===== src/rtl/t_flipflop_bank.sv =====
// WIDTH-bit bank of T cells with toggle, load, up-count and down-count modes.
// Define T_FLIPFLOP_BANK_CHANGED_EN to add the registered 'changed' output.

module t_flipflop_cell (
  input  logic clk,
  input  logic reset,
  input  logic rst_val,
  input  logic tog,
  input  logic ld,
  input  logic d,
  output logic q
);
  always_ff @(posedge clk) begin
    if (reset)   q <= rst_val;
    else if (ld) q <= d;
    else         q <= q ^ tog;
  end
endmodule

module t_flipflop_bank #(
  parameter int          WIDTH       = 4,
  parameter logic [31:0] RESET_VALUE = 32'd0
) (
  input  logic             clk,
  input  logic             reset,
  input  logic             en,
  input  logic [1:0]       mode,
  input  logic [WIDTH-1:0] t,
  input  logic [WIDTH-1:0] d,
  output logic [WIDTH-1:0] q,
  output logic             tc,
`ifdef T_FLIPFLOP_BANK_CHANGED_EN
  output logic             changed,
`endif
  output logic             wrap
);
  localparam logic [WIDTH-1:0] RV = RESET_VALUE[WIDTH-1:0];

  typedef enum logic [1:0] {
    M_TOG  = 2'b00,
    M_LOAD = 2'b01,
    M_UP   = 2'b10,
    M_DOWN = 2'b11
  } mode_e;

  logic [WIDTH-1:0] tog;
  logic             ld;

  // Count modes ripple the toggle enable up through the lower-order bits;
  // t and d are only looked at in their own mode so X elsewhere stays out of q.
  always_comb begin
    tog = '0;
    ld  = 1'b0;
    if (en) begin
      case (mode_e'(mode))
        M_TOG:  tog = t;
        M_LOAD: ld  = 1'b1;
        M_UP: begin
          tog[0] = 1'b1;
          for (int i = 1; i < WIDTH; i++) tog[i] = tog[i-1] & q[i-1];
        end
        M_DOWN: begin
          tog[0] = 1'b1;
          for (int i = 1; i < WIDTH; i++) tog[i] = tog[i-1] & ~q[i-1];
        end
        default: tog = '0;
      endcase
    end
  end

  for (genvar g = 0; g < WIDTH; g++) begin : g_cell
    t_flipflop_cell u_cell (
      .clk     (clk),
      .reset   (reset),
      .rst_val (RV[g]),
      .tog     (tog[g]),
      .ld      (ld),
      .d       (d[g]),
      .q       (q[g])
    );
  end

  always_comb begin
    tc = 1'b0;
    if (mode == M_UP)   tc = &q;
    if (mode == M_DOWN) tc = ~|q;
  end

  // tc is only ever set in count modes, so an enabled step at tc crosses the terminal.
  always_ff @(posedge clk) begin
    if (reset) wrap <= 1'b0;
    else       wrap <= en & tc;
  end

`ifdef T_FLIPFLOP_BANK_CHANGED_EN
  always_ff @(posedge clk) begin
    if (reset) changed <= 1'b0;
    else       changed <= ld ? (d != q) : |tog;
  end
`endif

endmodule


===== config.mk =====
export PLATFORM = asap7
export DESIGN_NAME = t_flipflop_bank
export DESIGN_NICKNAME = d
export VERILOG_FILES = /design/src/rtl/t_flipflop_bank.sv
export SDC_FILE = /design/constraint.sdc
export NUM_CORES = 1
export LEC_CHECK = 0
export BUFFER_PORTS_ARGS = -buffer_cell BUFx2_ASAP7_75t_R
export CAP_MARGIN = 10
export CORE_AREA = 2.5 2.5 6.6 6.8
export CORNER = TC
export CTS_BUF_LIST = BUFx2_ASAP7_75t_R BUFx4_ASAP7_75t_R BUFx8_ASAP7_75t_R
export DETAILED_ROUTE_END_ITERATION = 8
export DIE_AREA = 0 0 9.1 9.3
export PLACE_DENSITY_LB_ADDON = 0.15
export SLEW_MARGIN = 20
export SYNTH_ARGS = -nofsm -noshare
export SYNTH_HDL_FRONTEND = slang
export SYNTH_SLANG_ARGS = --single-unit

===== constraint.sdc =====
# times in ps, capacitances in fF
create_clock -name clk -period 235 [get_ports clk]
set_clock_uncertainty 15 [all_clocks]
set_input_delay 47 -clock clk [delete_from_list [all_inputs] [get_ports clk]]
set_output_delay 47 -clock clk [all_outputs]
set_load 2 [all_outputs]

==> flow_summary.toml <==
[timing]
tightestPinTransition_ps = 40.5
final-setup-viol-count = 4
timing.max_slew.rel_slack_pct = 87.3
hold_viol_final = 0
min_period_ps = 259
finalCritPeriodShare_pct = 110
rsz0062_at_grt = "true"
postLayoutSetupSlackWorst_ps = -23.9
achievable-frequency_mhz = 3860
final_max_slew_viol_count = 0
whs_ps = 37.9

[placement]
place_congestion = 0.449
dp_hpwl_um = 158
placement.io_buffers = 18

[yosys]
syn_inst = 65
synth_comb_area_leader = "simple AND/OR/NAND/NOR gates"
yosys_register_bits = 5
synthAdderAreaFrac_pct = 0
compound_gate_fraction_of_synth_area_pct = 20.2
synthXorXnorAreaFrac_pct = 4.31
simple_gate_share_of_the_synthesized_area_pct = 37.6
yosys_warnings = 1
synth.distinct_cells = 28
avgSynthCellArea_um2 = 0.115
seq_area_frac_synth_pct = 19.6
synth_fp_nets = 78
mappedNetlistArea_um2 = 7.45

[cells_and_area]
layout-drive-gt1-share_pct = 59.3
finalNetCount = 105
antenna-diode-count = 0
fillers = 106
area.growth.synth_to_final_pct = 38.0

[clock_tree]
clock_sink_count = 5
cts.clk_slew.worst_paths_ps = 13
clkLatencyLatePin_ps = 36
tritoncts = "done"
cts_max_level = 1
cts-root-to-sink-buffers = 2
cts_made_buffers = 3
cts-root-buf = "BUFx2_ASAP7_75t_R"

[setup_path]
number_of_buffers_and_inverters_on_the_critical_path = 1
path_cells = "OR5x2 -> AOI21x1 -> BUFx3"
critical-path-top-delay-family = "flip-flops"
critical_path.endpoint_type = "output pin"
criticalPathCategory = "flop to output pin"
critPathRequiredTime_ps = 173
worstPathArrival_ps = 197
slowest_delay_ps = 65
slowest_stage = "DFFHQNx2_ASAP7_75t_R"
worstPathMaxFanout = 4
cp-start-kind = "flop"

[floorplan]
die_width_um = 9.10
num_io_pins = 19
placementRows = 15
effective_utilization_at_floorplan_pct = 45.4
design.core.area_um2 = 16.4
die_area_um2 = 84.6
die_h_um = 9.30

[global_routing]
grtUsageTotal_pct = 2.69
grt_first_pass_wirelength_um = 283
grt_max_degree = 10
globalRouteOverflowTotal = 0
first_global_vias = 635

[run_status]
violations = "negative setup slack"
status = "complete, but fails checks"

[run]
max-cap-violations = 0

[route]
number_of_drc_violations_after_detailed_routing = 0
wl_um = 179
initialDrtViolationCount = 3
vias = 627
vias_per_cell = 5.18
drt-pass1-iter-count = 2
wire_per_inst_um = 1.48
antenna_violating_nets_post_route = 0

[power]
total_power_uw = 102
p_per_area_nw_per_um2 = 9930
vdd.ir_drop.worst_mv = 2.84
power.static_leakage_uw = 0.00901

[hold_path]
min_path_type = "input pin to flop"
cell usage in the layout, fill, tap and decap left out, types with 2 or more instances in the layout:
| cell type | Yosys | final |
|---|---|---|
| BUFx2_ASAP7_75t_R | 5 | 21 |
| BUFx3_ASAP7_75t_R | 1 | 14 |
| INVx1_ASAP7_75t_R | 9 | 8 |
| AND2x2_ASAP7_75t_R | 5 | 5 |
| AND3x1_ASAP7_75t_R | 4 | 4 |
| DFFHQNx1_ASAP7_75t_R | 5 | 4 |
| OA21x2_ASAP7_75t_R | 3 | 3 |
| OR3x1_ASAP7_75t_R | 3 | 3 |
| NOR2x1_ASAP7_75t_R | 3 | 3 |
| NAND2x1_ASAP7_75t_R | 2 | 2 |
| XNOR2x2_ASAP7_75t_R | 2 | 2 |
| AOI211x1_ASAP7_75t_R | 2 | 2 |
| AND5x1_ASAP7_75t_R | 2 | 2 |
| NAND3x1_ASAP7_75t_R | 2 | 2 |
| AND4x1_ASAP7_75t_R | 2 | 2 |
flip-flops by register name, summed over array words and instances, names as in the netlist:
name and count:
g_cell.u_cell.q 4, wrap 1
stage by stage:
stage,cells,cell area (um2),setup slack [ps],setup TNS (ps),utilization (%)
after floorplan,65,7.45,0.904,0,-
after global placement,113,9.59,-5.63,-10.5,58.5
after detailed placement,113,9.59,-9.28,-14.2,58.5
after CTS,119,10.1,-25.0,-26.8,61.5
after global routing,121,10.3,-29.4,-70.1,62.7
final,121,10.3,-23.9,-47.6,62.7
cell usage after synthesis:
cell / n / area (um2)
INVx1_ASAP7_75t_R: 9 / 0.394
AND2x2_ASAP7_75t_R: 5 / 0.437
BUFx2_ASAP7_75t_R: 5 / 0.365
DFFHQNx1_ASAP7_75t_R: 5 / 1.46
AND3x1_ASAP7_75t_R: 4 / 0.350
NOR2x1_ASAP7_75t_R: 3 / 0.262
OA21x2_ASAP7_75t_R: 3 / 0.306
OR3x1_ASAP7_75t_R: 3 / 0.262
AND4x1_ASAP7_75t_R: 2 / 0.204
AND5x1_ASAP7_75t_R: 2 / 0.233
AOI211x1_ASAP7_75t_R: 2 / 0.350
BUFx4f_ASAP7_75t_R: 2 / 0.233
BUFx6f_ASAP7_75t_R: 2 / 0.292
NAND2x1_ASAP7_75t_R: 2 / 0.175
NAND3x1_ASAP7_75t_R: 2 / 0.321
XNOR2x2_ASAP7_75t_R: 2 / 0.321
AND4x2_ASAP7_75t_R: 1 / 0.117
AO211x2_ASAP7_75t_R: 1 / 0.233
AO21x1_ASAP7_75t_R: 1 / 0.0875
AO221x2_ASAP7_75t_R: 1 / 0.160
AO22x1_ASAP7_75t_R: 1 / 0.131
AOI21x1_ASAP7_75t_R: 1 / 0.117
BUFx3_ASAP7_75t_R: 1 / 0.0875
OAI21x1_ASAP7_75t_R: 1 / 0.117
OR2x2_ASAP7_75t_R: 1 / 0.0875
OR4x1_ASAP7_75t_R: 1 / 0.102
OR4x2_ASAP7_75t_R: 1 / 0.117
OR5x2_ASAP7_75t_R: 1 / 0.131
what timing repair did:
action                     in CTS  in global routing
resized for setup               2                  1
setup buffers                   2                  2
hold buffers                    0                  0
pin swaps                       2                  1
setup endpoints to repair       3                  3
tightest hold or removal path, cell delays in order:
cell,delay [ps]
BUFx2_ASAP7_75t_R,15
AND2x2_ASAP7_75t_R,18
OA21x2_ASAP7_75t_R,22
where the power goes:
part	internal [uW]	switching, uW	leakage [uW]
logic	24.3	18.9	0.00756
registers	29.0	2.03	0.00117
clock network	17.0	10.7	0.000273
cells by family after synthesis:
| logic type | after synthesis |
|---|---|
| buffers and inverters | 19 |
| flip-flops | 5 |
| XOR/XNOR | 2 |
| AO/OA/AOI/OAI | 11 |
| AND/OR/NAND/NOR | 28 |
area by class of cell:
type	count	area (um2)	area share, %
timing repair buffer	32	2.61	25.4
sequential	5	1.47	14.3
multi-input combinational	41	4.62	45.0
clock buffer	4	0.292	2.84
tap	30	0.875	8.51
inverter	9	0.408	3.97
per-layer routing:
metal / up-vias / GRT usage, % / routed length (um)
M5: 0 / 1.77 / 13
M3: 23 / 4.79 / 79
M6: 0 / 0 / 0
M7: - / 0 / 0
M4: 9 / 1.84 / 21
M1: 272 / - / -
M2: 323 / 4.89 / 65
worst paths after layout:
kind	from	slack (ps)	cells past startpoint	to
hold reg to reg	g_cell[3].u_cell.q$_SDFF_PP0_	101	4	g_cell[3].u_cell.q$_SDFF_PP0_
setup / recovery	g_cell[1].u_cell.q$_SDFF_PP0_	-24	3	tc
hold / removal	d[2]	38	3	g_cell[2].u_cell.q$_SDFF_PP0_
setup reg to reg	g_cell[0].u_cell.q$_SDFF_PP0_	-16	6	g_cell[1].u_cell.q$_SDFF_PP0_
Note: power is estimated with default switching activity, not from simulation.
